**src/rtl/seq_shift_pkg.sv**
```systemverilog
// Shared types and constants for the iterative right barrel shifter.
package seq_shift_pkg;

    typedef enum logic [1:0] {
        IDLE  = 2'd0,
        SHIFT = 2'd1,
        DONE  = 2'd2
    } shift_state_t;

    localparam logic MODE_ROTATE  = 1'b0;
    localparam logic MODE_LOGICAL = 1'b1;

endpackage

```
**src/rtl/right_shift_stage.sv**
```systemverilog
// One log2 stage of the right shifter: moves data right by 2**i_stage when enabled.
module right_shift_stage
    import seq_shift_pkg::*;
#(
    parameter int width = 3
) (
    input  logic [2**width-1:0] i_data,
    input  logic [width-1:0]    i_stage,
    input  logic                i_enable,
    input  logic                i_mode,
    output logic [2**width-1:0] o_data
);

    localparam int N = 2**width;

    logic [width:0] w_amt;
    logic [N-1:0]   w_rot;
    logic [N-1:0]   w_log;

    assign w_amt = (width+1)'(1) << i_stage;

    // Rotation falls out of shifting a doubled copy and keeping the low half.
    assign w_rot = N'({i_data, i_data} >> w_amt);
    assign w_log = i_data >> w_amt;

    assign o_data = !i_enable                ? i_data :
                    (i_mode == MODE_LOGICAL) ? w_log  : w_rot;

endmodule

```
**src/rtl/seq_right_shifter.sv**
```systemverilog
// Iterative handshaked right barrel shifter, one log2 stage resolved per clock.
//
//   state | meaning
//   IDLE  | in_ready high, waiting for a request
//   SHIFT | applying stage r_stage of the latched shift amount
//   DONE  | result on output_string, out_valid high until out_ready
module seq_right_shifter
    import seq_shift_pkg::*;
#(
    parameter int width = 3
) (
    input  logic                clk,
    input  logic                reset,
    input  logic                in_valid,
    output logic                in_ready,
    input  logic [2**width-1:0] input_string,
    input  logic [width-1:0]    shift,
    input  logic                mode,
    output logic                out_valid,
    input  logic                out_ready,
    output logic [2**width-1:0] output_string,
    output logic                busy
);

    localparam int N = 2**width;
    localparam logic [width-1:0] STAGE_LAST = (width)'(width - 1);

    shift_state_t     r_state;
    logic [N-1:0]     r_data;
    logic [width-1:0] r_shift;
    logic             r_mode;
    logic [width-1:0] r_stage;

    shift_state_t     w_state_nxt;
    logic [N-1:0]     w_data_nxt;
    logic [width-1:0] w_shift_nxt;
    logic             w_mode_nxt;
    logic [width-1:0] w_stage_nxt;
    logic             w_en;
    logic [N-1:0]     w_stage_data;

    always_comb begin
        w_en = 1'b0;
        for (int i = 0; i < width; i++) begin
            if (int'(r_stage) == i) begin
                w_en = r_shift[i];
            end
        end
    end

    right_shift_stage #(.width(width)) u_stage (
        .i_data   (r_data),
        .i_stage  (r_stage),
        .i_enable (w_en),
        .i_mode   (r_mode),
        .o_data   (w_stage_data)
    );

    always_comb begin
        w_state_nxt = r_state;
        w_data_nxt  = r_data;
        w_shift_nxt = r_shift;
        w_mode_nxt  = r_mode;
        w_stage_nxt = r_stage;
        case (r_state)
            IDLE: begin
                if (in_valid) begin
                    w_data_nxt  = input_string;
                    w_shift_nxt = shift;
                    w_mode_nxt  = mode;
                    w_stage_nxt = '0;
                    w_state_nxt = SHIFT;
                end
            end
            SHIFT: begin
                // Every stage runs even when its bit is clear, keeping latency fixed.
                w_data_nxt  = w_stage_data;
                w_stage_nxt = r_stage + 1'b1;
                if (r_stage == STAGE_LAST) begin
                    w_state_nxt = DONE;
                end
            end
            DONE: begin
                if (out_ready) begin
                    w_state_nxt = IDLE;
                end
            end
            default: w_state_nxt = IDLE;
        endcase
    end

    always_ff @(posedge clk) begin
        if (reset) begin
            r_state <= IDLE;
            r_data  <= '0;
            r_shift <= '0;
            r_mode  <= 1'b0;
            r_stage <= '0;
        end else begin
            r_state <= w_state_nxt;
            r_data  <= w_data_nxt;
            r_shift <= w_shift_nxt;
            r_mode  <= w_mode_nxt;
            r_stage <= w_stage_nxt;
        end
    end

    assign in_ready      = (r_state == IDLE);
    assign out_valid     = (r_state == DONE);
    assign busy          = (r_state == SHIFT) || (r_state == DONE);
    assign output_string = r_data;

endmodule
```
**config.mk**
```make
export PLATFORM = asap7
export DESIGN_NAME = seq_right_shifter
export DESIGN_NICKNAME = d
export VERILOG_FILES = /design/src/rtl/seq_shift_pkg.sv /design/src/rtl/right_shift_stage.sv /design/src/rtl/seq_right_shifter.sv
export SDC_FILE = /design/constraint.sdc
export NUM_CORES = 1
export LEC_CHECK = 0
export ABC_AREA = 1
export BUFFER_PORTS_ARGS = -buffer_cell BUFx3_ASAP7_75t_R
export CORE_ASPECT_RATIO = 0.7
export CORE_MARGIN = 2
export CORE_UTILIZATION = 30
export CORNER = TC
export DETAILED_ROUTE_END_ITERATION = 12
export PLACE_DENSITY_LB_ADDON = 0.25
export SETUP_SLACK_MARGIN = 5.0
export SYNTH_ARGS = -nofsm -noshare
export SYNTH_HDL_FRONTEND = slang
export SYNTH_SLANG_ARGS = --single-unit
```
**constraint.sdc**
```tcl
# times in ps, capacitances in fF
create_clock -name clk -period 300 [get_ports clk]
set_clock_uncertainty 5 [all_clocks]
set_input_delay 15 -clock clk [delete_from_list [all_inputs] [get_ports clk]]
set_output_delay 15 -clock clk [all_outputs]
set_load 5 [all_outputs]
```
Word-level counts from Yosys, hierarchy flattened
Index checks and enable logic that the tools add are counted.

Output and inout port bits: 11. Logic and storage cells: 39. Input port bits: 16. Bits in registers: 17.

Equality and inequality tests: 9. Add/sub/neg operators: 1. Reduce and logical (&&, ||, !) cells: 8. Multiplexer cells: 13. Shift operators: 3.

Operator list (count): $mux 8 (3); $pmux 8 s2 (1); $shr 16x4->8 (1); $shr 8x4->8 (1); $eq 3x2->1 const B (2); $mux 2 (3); $pmux 2 s3 (1); $pmux 3 s2 (1); $reduce_and 3->1 (2); $ne 2x1->1 const B (2); $ne 2x2->1 const B (2); $reduce_and 2->1 (2); $shl 1x3->4 const A (1); $add 3x1->3 const B (1); $eq 3x3->1 const B (1); $logic_not 3->1 (1); $mux 1 (3); $mux 3 (1); $eq 2x1->1 const B (1); $eq 2x2->1 const B (1); $logic_not 2->1 (1); $reduce_bool 2->1 (1); $logic_or 1x1->1 (1).

Depth between registers and ports, before layout
Gate-level depths: netlist of the first run.

Depth after elaboration: 6. Gate-level depth with buffers: 9. Gate-level depth less buffers: 8.

Hierarchy
A second synthesis of the first run with hierarchy kept.

Cell total of the unflattened synthesis: 267. Area, all modules: 28.985 sq um.

Modules (own cells, without submodules): seq_right_shifter (instances 1, cells each 125, sequential area each 4.957 sq um, area each 15.294 sq um); right_shift_stage (instances 1, cells each 142, sequential area each 0.000 sq um, area each 13.691 sq um).

Worst setup path before layout of the first run
OpenSTA, ideal clock, no wires.

Kind: register to register. From: reg r_stage[0]. To: reg r_data[5] (netlist: output_string[5]). Required time: 274.3 ps. Path slack: 23.3 ps. Period minus slack after synthesis: 276.7 ps. Buffers on the path: 0. Data arrival time: 251.1 ps. Cell stages (with the launch flop): 8. Setup time: 20.7 ps. Path through: DFFHQNx1 > INVx1 > NOR2x2 > AOI22x1 > AOI21x1 > INVx4 > AO21x1 > AOI21x1.

Cells in the longest elaborated chain, start to end: 6. Elaborated cells between the ends (all ways): 14. Classes of those cells: eq/ne (3); shift (3); mux (6); reduce/logical (2).

Ends and longest elaborated chain: from (decl) (RTL line seq_right_shifter.sv:32) `logic [width-1:0] r_stage;`; from (signal assigned) (RTL line seq_right_shifter.sv:104) `r_stage <= w_stage_nxt;`; parallel branches: the longest is 6 deep, another holds $shr 16x4->8; to (signal assigned) (RTL line seq_right_shifter.sv:101) `r_data <= w_data_nxt;`; to (decl) (RTL line seq_right_shifter.sv:29) `logic [N-1:0] r_data;`.

Parallel ways; which one is timed is not known. The select of a mux whose other input is x is not followed. A chain may end at the register's enable or synchronous reset.

Final worst setup path of the first run
From: reg r_stage[1]. To: reg r_data[5] (netlist: output_string[5]).

The elaborated chain is that of the path after synthesis.

==> results of run 1 <==
==> power by group <==
group          internal, uW  leakage (uW)  switching [uW]  total [uW]
Clock                  24.3      0.000512            23.6        47.8
Combinational          39.1        0.0205            56.8        96.0
Sequential             74.2       0.00387            6.03        80.2
Total                   138        0.0249            86.4         224
==> cells in the final DEF (no fill, tap or decap) <==
cell type,Yosys,layout
OAI21x1,21,21
NAND2x1,31,31
OA211x2,5,5
INVx4,1,1
NAND2x2,1,1
OR3x1,2,2
OR2x2,1,1
BUFx3,1,41
AO21x1,15,15
NOR2x2,2,2
INVx1,27,26
OA21x2,7,7
AO32x1,1,1
NOR2x1,22,22
DFFHQNx1,17,16
AOI22x1,4,4
INVx5,1,1
DFFHQNx2,0,1
AND3x1,4,4
INVx2,0,1
NOR3x1,5,5
BUFx2,5,9
AND2x2,11,11
AOI21x1,18,18
BUFx10,0,1
==> flip-flops by register name, summed over array words and instances (netlist names) <==
signal / count
r_stage: 3
r_mode: 1
output_string: 8
r_shift: 3
r_state: 2
==> stage by stage <==
stage / setup slack, ps / hold WS (ps) / cells / total power [uW] / util (%)
2_1_floorplan: 23.3 / 17.6 / 205 / 155 / -
3_3_place_gp: 27.3 / 36.2 / 288 / 177 / 37.0
3_5_place_dp: 26.9 / 35.9 / 288 / 177 / 37.0
4_1_cts: 9.83 / 0.939 / 298 / 224 / 38.2
5_1_grt: 5.40 / 0.539 / 299 / 232 / 38.4
6_report: 10.9 / 1.40 / 299 / 224 / 38.4
==> final cells by class <==
class | count | area [um^2]
clock buffer | 4 | 0.423
inverter | 29 | 1.39
fill | 364 | 44.4
sequential | 17 | 4.97
tap | 52 | 1.52
timing repair buffer | 47 | 4.02
multi-input combinational | 150 | 15.3
==> what timing repair did <==
item                                    4_1_cts  5_1_grt
hold buffers                                  6        0
endpoints found under the hold margin         9        0
resized for setup                             0        2
setup buffers                                 0        1
endpoints found under the setup margin        0        1
==> final timing paths <==
kind	start	endpoint	slack, ps	cells after the start
setup / recovery	r_stage[1]	output_string[5]	11	8
hold reg to reg	r_shift[2]	r_shift[2]	74	2
setup reg to reg	r_stage[1]	output_string[5]	11	8
hold / removal	out_ready	r_state[1]	1	4
==> cells by family after synthesis <==
family | synth area share (%)
flops | 22.0
buf+inv | 9.92
compound gates | 34.9
simple gates | 33.1
==> worst min-delay path, delay by kind of cell <==
family          cells  cell delay [ps]
simple gates        1               16
compound gates      1               10
buf+inv             2               28
==> metal layers <==
layer,track usage [%],vias to the layer above,wire (um)
M7,0,-,0
M6,0,0,0
M5,0.565,0,10
M4,1.90,19,62
M3,7.59,98,235
M2,10.4,955,245
M1,-,753,-
==> flow_summary.yaml, run 1 <==
placed_design:
  dpl.hpwl_um: 454
  dpl_cell_area_um2: 26.7
  io_buffers: 26
  place_congestion: 0.584
floorplanning:
  start_util_pct: 31.2
  io-pin-count: 27
  dieArea_um2: 161
  die_w_um: 14.4
  rows: 26
  coreArea_um2: 72.0
  die_h_um: 11.2
sta:
  final-hold-violation-count: 0
  min_period_ps: 289
  period_share_pct: 96.4
  slew_viol_final: 0
  slew_headroom_pct: 70.3
  setup_viol: 0
  tightestPinTransition_ps: 94.9
  fmax_mhz: 3460
  finalSetupTns_ps: 0
  rsz0062_at_grt: "no"
setup_path:
  crit_top_cell: "AOI21x1"
  cp.required_ps: 331
  crit_buf_inv: 3
  path_delay_family: "compound AO/OA/AOI/OAI gates"
  cp_max_fo: 8
  endpoint_kind: "flop"
  path_class: "flop to flop"
  start_kind: "flop"
  arrival_ps: 320
  crit_chain: "INVx5 > AND3x1 > AOI21x1 > AOI21x1 > INVx4 > AO21x1 > AOI21x1 > BUFx2"
  slowest_delay_ps: 82
  crit_slowest_cell: "DFFHQNx2"
drt:
  vias_per_cell: 6.10
  ant_nets: 0
  vias: 1825
  wl_um: 553
  wl_per_cell_um: 1.85
  drc_errors: 0
  drtIter0Drc: 15
  first_pass_iters: 4
yosys:
  synthTopCellsByCount: "NAND2x1 (31), INVx1 (27), NOR2x1 (22)"
  synth.top_cell.area_share_pct: 22.0
  syn_nets: 221
  synth_top_area_cell: "DFFHQNx1"
  ys_ff_latch: 17
  ys.flop_type: "DFFHQNx1"
  ys_top_cells_by_area: "DFFHQNx1 (22%), NAND2x1 (12%), OAI21x1 (11%), AOI21x1 (9.3%), NOR2x1 (8.6%)"
  synth_area_per_cell_um2: 0.110
  synth_most_common_cell: "NAND2x1"
  ys_types: 24
  async_flop_share_pct: 0
  netlist_area_um2: 22.5
  yosys_warnings: 1
  syn_inst: 205
  yosysSeqAreaShare_pct: 22.0
cells_and_area:
  drive_above_1_share_pct: 33.2
  nNetsFinal: 264
  syn_to_final_growth_pct: 22.8
  num_antenna_cells: 0
  finalInstanceArea_um2: 27.6
pwr:
  p_per_area_nw_per_um2: 8110
  power.leakage_uw: 0.0249
  ir_worst_vdd_mv: 2.25
run:
  drv_cap: 0
clock_network:
  tritoncts: "done"
  clock-root-buffer: "BUFx2"
  htree_levels: 1
  clkTransAtPathRegs_ps: 35
  clkLatencyLatePin_ps: 47
  cts_inserted_buffers: 3
  cts_sinks: 17
  clockBufferDepth: 2
grt:
  grt_pass1_wl_um: 885
  grt_pass1_vias: 1721
  gr-usage-all-layers_pct: 4.24
  grt_max_degree: 12
  grt_remaining_overflow: 0
outcome:
  status: "finished clean"
min_path:
  hold_path_class: "primary input to flop"
No activity file was read; power rests on OpenSTA's default activity.
==> inputs of run 2 (changes only) <==
--- a/config.mk
+++ b/config.mk
@@ -12,6 +12,7 @@
 export CORE_UTILIZATION = 30
 export CORNER = TC
 export DETAILED_ROUTE_END_ITERATION = 12
+export HOLD_SLACK_MARGIN = 8.0
 export PLACE_DENSITY_LB_ADDON = 0.25
 export SETUP_SLACK_MARGIN = 5.0
 export SYNTH_ARGS = -nofsm -noshare
==> flow_summary.yaml, run 2 (synthesized netlist as in run 1, its figures left out) <==
placed_design:
  io_buffers: 26
  dp_cells: 288
  dpl.hpwl_um: 454
  dp_slack_ps: 26.9
  place_congestion: 0.584
grt:
  gr-usage-all-layers_pct: 4.28
  grt_pass1_wl_um: 894
  grt_remaining_overflow: 0
  grt_max_degree: 12
  grt_pass1_vias: 1759
floorplanning:
  die_w_um: 14.4
  coreArea_um2: 72.0
  start_util_pct: 31.2
  io-pin-count: 27
  rows: 26
  dieArea_um2: 161
  die_h_um: 11.2
pwr:
  switchingPower_uw: 86.4
  pwr-share-comb_pct: 43.2
  p_clk_share_pct: 21.1
  p_seq_share_pct: 35.7
  p_int_uw: 139
  p_per_area_nw_per_um2: 8020
  ir_worst_vdd_mv: 2.23
  netSwitchingFraction_pct: 38.4
  power.leakage_uw: 0.0253
cells_and_area:
  final_common_cell: "BUFx3"
  num_antenna_cells: 0
  finalNonFillerCells: 305
  nNetsFinal: 270
  drive_above_1_share_pct: 34.8
  syn_to_final_growth_pct: 24.8
  nFillCells: 369
  layout_common_cells: "BUFx3 (41), NAND2x1 (31), INVx1 (26)"
  largest_register_ffs: 8
outcome:
  status: "finished clean"
setup_path:
  arrival_ps: 319
  cp.required_ps: 331
  crit_top_cell: "AOI21x1"
  endpoint: "output_string[5]"
  start_kind: "flop"
  crit_chain: "INVx5 > AND3x1 > AOI21x1 > AOI21x1 > INVx4 > AO21x1 > AOI21x1 > BUFx2"
  cp_max_fo: 8
  crit_start: "r_stage[1]"
  slowest_delay_ps: 82
  path_delay_family: "compound AO/OA/AOI/OAI gates"
  reg2reg_slack_ps: 12
  reg2reg_from: "r_stage[1]"
  crit_buf_inv: 3
  path_class: "flop to flop"
  reg2reg_depth: 8
  path_depth: 8
  endpoint_kind: "flop"
  r2r_end: "output_string[5]"
  crit_slowest_cell: "DFFHQNx2"
sta:
  slew_headroom_pct: 70.5
  setup_viol: 0
  period_share_pct: 96.1
  final-hold-violation-count: 0
  tightestPinTransition_ps: 94.5
  fin_ws_ps: 11.7
  finalSetupTns_ps: 0
  fmax_mhz: 3470
  min_period_ps: 288
  slew_viol_final: 0
  rsz0062_at_grt: "no"
clock_network:
  htree_levels: 1
  cts_inserted_buffers: 3
  clkLatencyLatePin_ps: 47
  tritoncts: "done"
  clkTransAtPathRegs_ps: 34
  cts_sinks: 17
  clock-root-buffer: "BUFx2"
  clockBufferDepth: 2
min_path:
  hold_path_class: "primary input to flop"
drt:
  vias: 1864
  wl_per_cell_um: 1.82
  drtIter0Drc: 17
  ant_nets: 0
  drc_errors: 0
  vias_per_cell: 6.11
  first_pass_iters: 4
  wl_um: 554
run:
  drv_cap: 0
[run 2: stage by stage]
| step | util [%] | power, uW | hold slack (ps) | instance area (um^2) |
|---|---|---|---|---|
| after floorplan | - | 155 | 17.6 | 22.5 |
| after global placement | 37.0 | 177 | 36.2 | 26.7 |
| after detailed placement | 37.0 | 177 | 35.9 | 26.7 |
| after CTS | 38.8 | 225 | 9.72 | 27.9 |
| after global routing | 39.0 | 234 | 9.57 | 28.1 |
| final | 39.0 | 225 | 10.5 | 28.1 |
[run 2: routing by layer]
layer,share of wire (%),up-vias,global-route usage (%),wire (um)
M7,0,-,0,0
M6,0,0,0,0
M5,2.3,2,0.693,13
M4,11,23,1.87,63
M3,42,98,7.64,232
M2,44,976,10.5,243
M1,-,765,-,-
[run 2: worst min path at each step]
stage                     from          endpoint  slack (ps)  depth (start not counted)
5_1_grt        input_string[2]  output_string[2]          10                          5
4_1_cts        input_string[3]  output_string[3]          10                          5
6_report       input_string[2]  output_string[2]          10                          5
2_1_floorplan  input_string[5]  output_string[5]          18                          2
3_5_place_dp   input_string[5]  output_string[5]          36                          3
3_3_place_gp   input_string[5]  output_string[5]          36                          3
[run 2: layout make-up]
cell class | instances | area (um^2) | area share, %
well taps | 52 | 1.52 | 5.40
clock buffers | 4 | 0.423 | 1.51
flip-flops and latches | 17 | 4.97 | 17.7
inverters | 29 | 1.39 | 4.94
repair buffers | 53 | 4.46 | 15.9
multi-input cells | 150 | 15.3 | 54.5
[run 2: tightest hold or removal path, cell delays in order]
cell and delay, ps:
BUFx3 14, AO21x1 16, AND2x2 20, OAI21x1 7
AOI21x1 8
[run 2: power by group through the flow]
stage                     registers [uW]  logic (uW)  clock network [uW]
after global placement              83.2        94.3                   0
after global routing                80.7         102                51.0
after floorplan                     82.0        72.9                   0
after detailed placement            83.1        93.6                   0
after CTS                           80.1        96.8                48.3
final                               80.2        97.3                47.4
[run 2: what timing repair did]
action	4_1_cts	5_1_grt
gates resized for setup	0	2
setup endpoints to repair	0	1
endpoints found under the hold margin	15	0
setup buffers	0	1
hold buffers	12	0
==> inputs of run 3 (changes only) <==
--- a/config.mk
+++ b/config.mk
@@ -5,7 +5,6 @@
 export SDC_FILE = /design/constraint.sdc
 export NUM_CORES = 1
 export LEC_CHECK = 0
-export ABC_AREA = 1
 export BUFFER_PORTS_ARGS = -buffer_cell BUFx3_ASAP7_75t_R
 export CORE_ASPECT_RATIO = 0.7
 export CORE_MARGIN = 2
==> flow_summary.yaml, run 3 <==
outcome:
  status: "finished clean"
drt:
  drc_errors: 0
  vias: 1986
  drt-m2-wl_um: 239
  ant_nets: 0
  wl_m3_um: 259
  m4WireLength_um: 71
  vias_per_cell: 7.33
  first_pass_iters: 4
  wl_per_cell_um: 2.19
  drtIter0Drc: 48
  wl_um: 594
sta:
  tightestPinTransition_ps: 95.2
  finalSetupTns_ps: 0
  final-hold-violation-count: 0
  fmax_mhz: 3600
  slew_viol_final: 0
  period_share_pct: 92.6
  rsz0062_at_grt: "no"
  slew_headroom_pct: 70.3
  min_period_ps: 278
  setup_viol: 0
pwr:
  pwr-share-comb_pct: 36.7
  netSwitchingFraction_pct: 32.5
  power.leakage_uw: 0.0239
  p_seq_share_pct: 34.3
  ir_worst_vdd_mv: 2.51
  p_clk_share_pct: 28.9
  p_total_uw: 237
  switchingPower_uw: 77.1
  p_per_area_nw_per_um2: 8890
  p_int_uw: 160
yosys:
  synthTopCellsByCount: "DFFHQNx1 (17), NAND2x1 (15), AO21x1 (14), INVx1 (14), OA211x2 (11)"
  synth.top_cell.area_share_pct: 23.5
  ys_types: 37
  synth_most_common_cell: "DFFHQNx1"
  yosysSeqAreaShare_pct: 23.5
  async_flop_share_pct: 0
  syn_inst: 173
  ys_ff_latch: 17
  ys.flop_type: "DFFHQNx1"
  synth_top_area_cell: "DFFHQNx1"
  synth_area_per_cell_um2: 0.122
  yosys_warnings: 1
  syn_nets: 189
  netlist_area_um2: 21.1
  ys_top_cells_by_area: "DFFHQNx1 (24%), NAND2x1 (6.2%), OA211x2 (6.1%), AO21x1 (5.8%), AND4x1 (4.4%)"
cells_and_area:
  layout_common_cells: "BUFx3 (35), BUFx2 (23), DFFHQNx1 (17)"
  syn_to_final_growth_pct: 26.5
  largest_register_ffs: 8
  num_antenna_cells: 0
  nFillCells: 349
  final_common_cell: "BUFx3"
  multiInputGateArea_um2: 14.0
  drive_above_1_share_pct: 47.5
  ff_latch_area_um2: 4.96
  nNetsFinal: 238
clock_network:
  clock-root-buffer: "BUFx2"
  tritoncts: "done"
  clkLatencyLatePin_ps: 49
  clockBufferDepth: 2
  post-cts-setup-buffer-count: 0
  cts_sinks: 17
  htree_levels: 1
  cts_inserted_buffers: 3
  cts.repair.resized: 0
  clkTransAtPathRegs_ps: 38
floorplanning:
  rows: 25
  start_util_pct: 31.4
  dieArea_um2: 154
  io-pin-count: 27
  die_h_um: 11.0
  die_w_um: 14.0
  coreArea_um2: 67.1
setup_path:
  path_class: "flop to flop"
  reg2reg_from: "r_stage[2]"
  endpoint_kind: "flop"
  reg2reg_slack_ps: 22
  start_kind: "flop"
  crit_chain: "AND2x2 > AND3x1 > AO221x1 > AND4x1 > OA31x2"
  reg2reg_depth: 5
  crit_buf_inv: 0
  crit_slowest_cell: "DFFHQNx1"
  cp.required_ps: 331
  slowest_delay_ps: 95
  cp_max_fo: 9
  arrival_ps: 309
  r2r_end: "output_string[2]"
  path_delay_family: "simple AND/OR/NAND/NOR gates"
min_path:
  holdPathStages: 5
  hold_path_startpoint: "in_valid"
  holdPathEnd: "r_stage[2]"
  hold_path_class: "primary input to flop"
grt:
  grt_max_degree: 18
  grt_pass1_vias: 1853
  grt_remaining_overflow: 0
  grt_pass1_wl_um: 947
  gr-usage-all-layers_pct: 4.71
run:
  drv_cap: 0
placed_design:
  place_congestion: 0.599
  dpl.hpwl_um: 450
  io_buffers: 26
-- run 3: per-stage QoR --
step                instance area, um^2  hold slack (ps)  cells  utilization [%]  setup slack [ps]
CTS                                26.7             8.18    271             39.7              23.7
detailed placement                 24.5             35.6    247             36.6              28.0
finish                             26.7             11.2    271             39.7              22.1
global route                       26.7             12.3    271             39.7              16.1
floorplan                          21.1             25.2    173                -              53.6
global placement                   24.5             35.3    247             36.6              30.9
-- run 3: metal layers --
metal	vias to the layer above	part of all wire, %	GRT usage, %
M5	0	3.9	1.13
M6	0	0	0
M3	162	44	8.24
M1	738	-	-
M4	26	12	2.05
M2	1060	40	11.5
M7	-	0	0
-- run 3: layout make-up --
| type | count | share of cell area [%] |
|---|---|---|
| clock buffers | 4 | 2.46 |
| inverters | 18 | 3.39 |
| multi-input cells | 126 | 52.6 |
| flip-flops and latches | 17 | 18.6 |
| well taps | 50 | 5.47 |
| repair buffers | 56 | 17.5 |
-- run 3: worst max path at each step --
stage	endpoint	cells after the start	slack, ps	from
finish	output_string[2]	5	22	r_stage[2]
global route	output_string[1]	6	16	r_stage[2]
CTS	output_string[2]	5	24	r_stage[2]
detailed placement	output_string[2]	5	28	r_stage[2]
global placement	output_string[2]	5	31	r_stage[2]
floorplan	output_string[2]	5	54	r_mode
-- run 3: cells by family after synthesis --
family | synth area share, %
flip-flops | 23.5
AO/OA/AOI/OAI | 39.0
buffers and inverters | 9.97
AND/OR/NAND/NOR | 27.5
-- run 3: what timing repair did --
item,4_1_cts,5_1_grt
hold buffers,20,0
hold endpoints to repair,15,0
endpoints found under the setup margin,0,0
-- run 3: worst reg2reg max path: stages, from the launching register on --
cell and delay [ps]:
DFFHQNx1 95, AND2x2 35, AND3x1 38, AO221x1 33, AND4x1 33, OA31x2 28
-- run 3: power by group through the flow --
| stage | sequential, uW | combinational, uW | clock (uW) |
|---|---|---|---|
| detailed placement | 84.3 | 82.0 | 0 |
| CTS | 81.4 | 86.7 | 69.6 |
| finish | 81.4 | 87.1 | 68.5 |
| global route | 81.8 | 90.7 | 70.8 |
| global placement | 84.4 | 82.9 | 0 |
| floorplan | 83.5 | 62.8 | 0 |
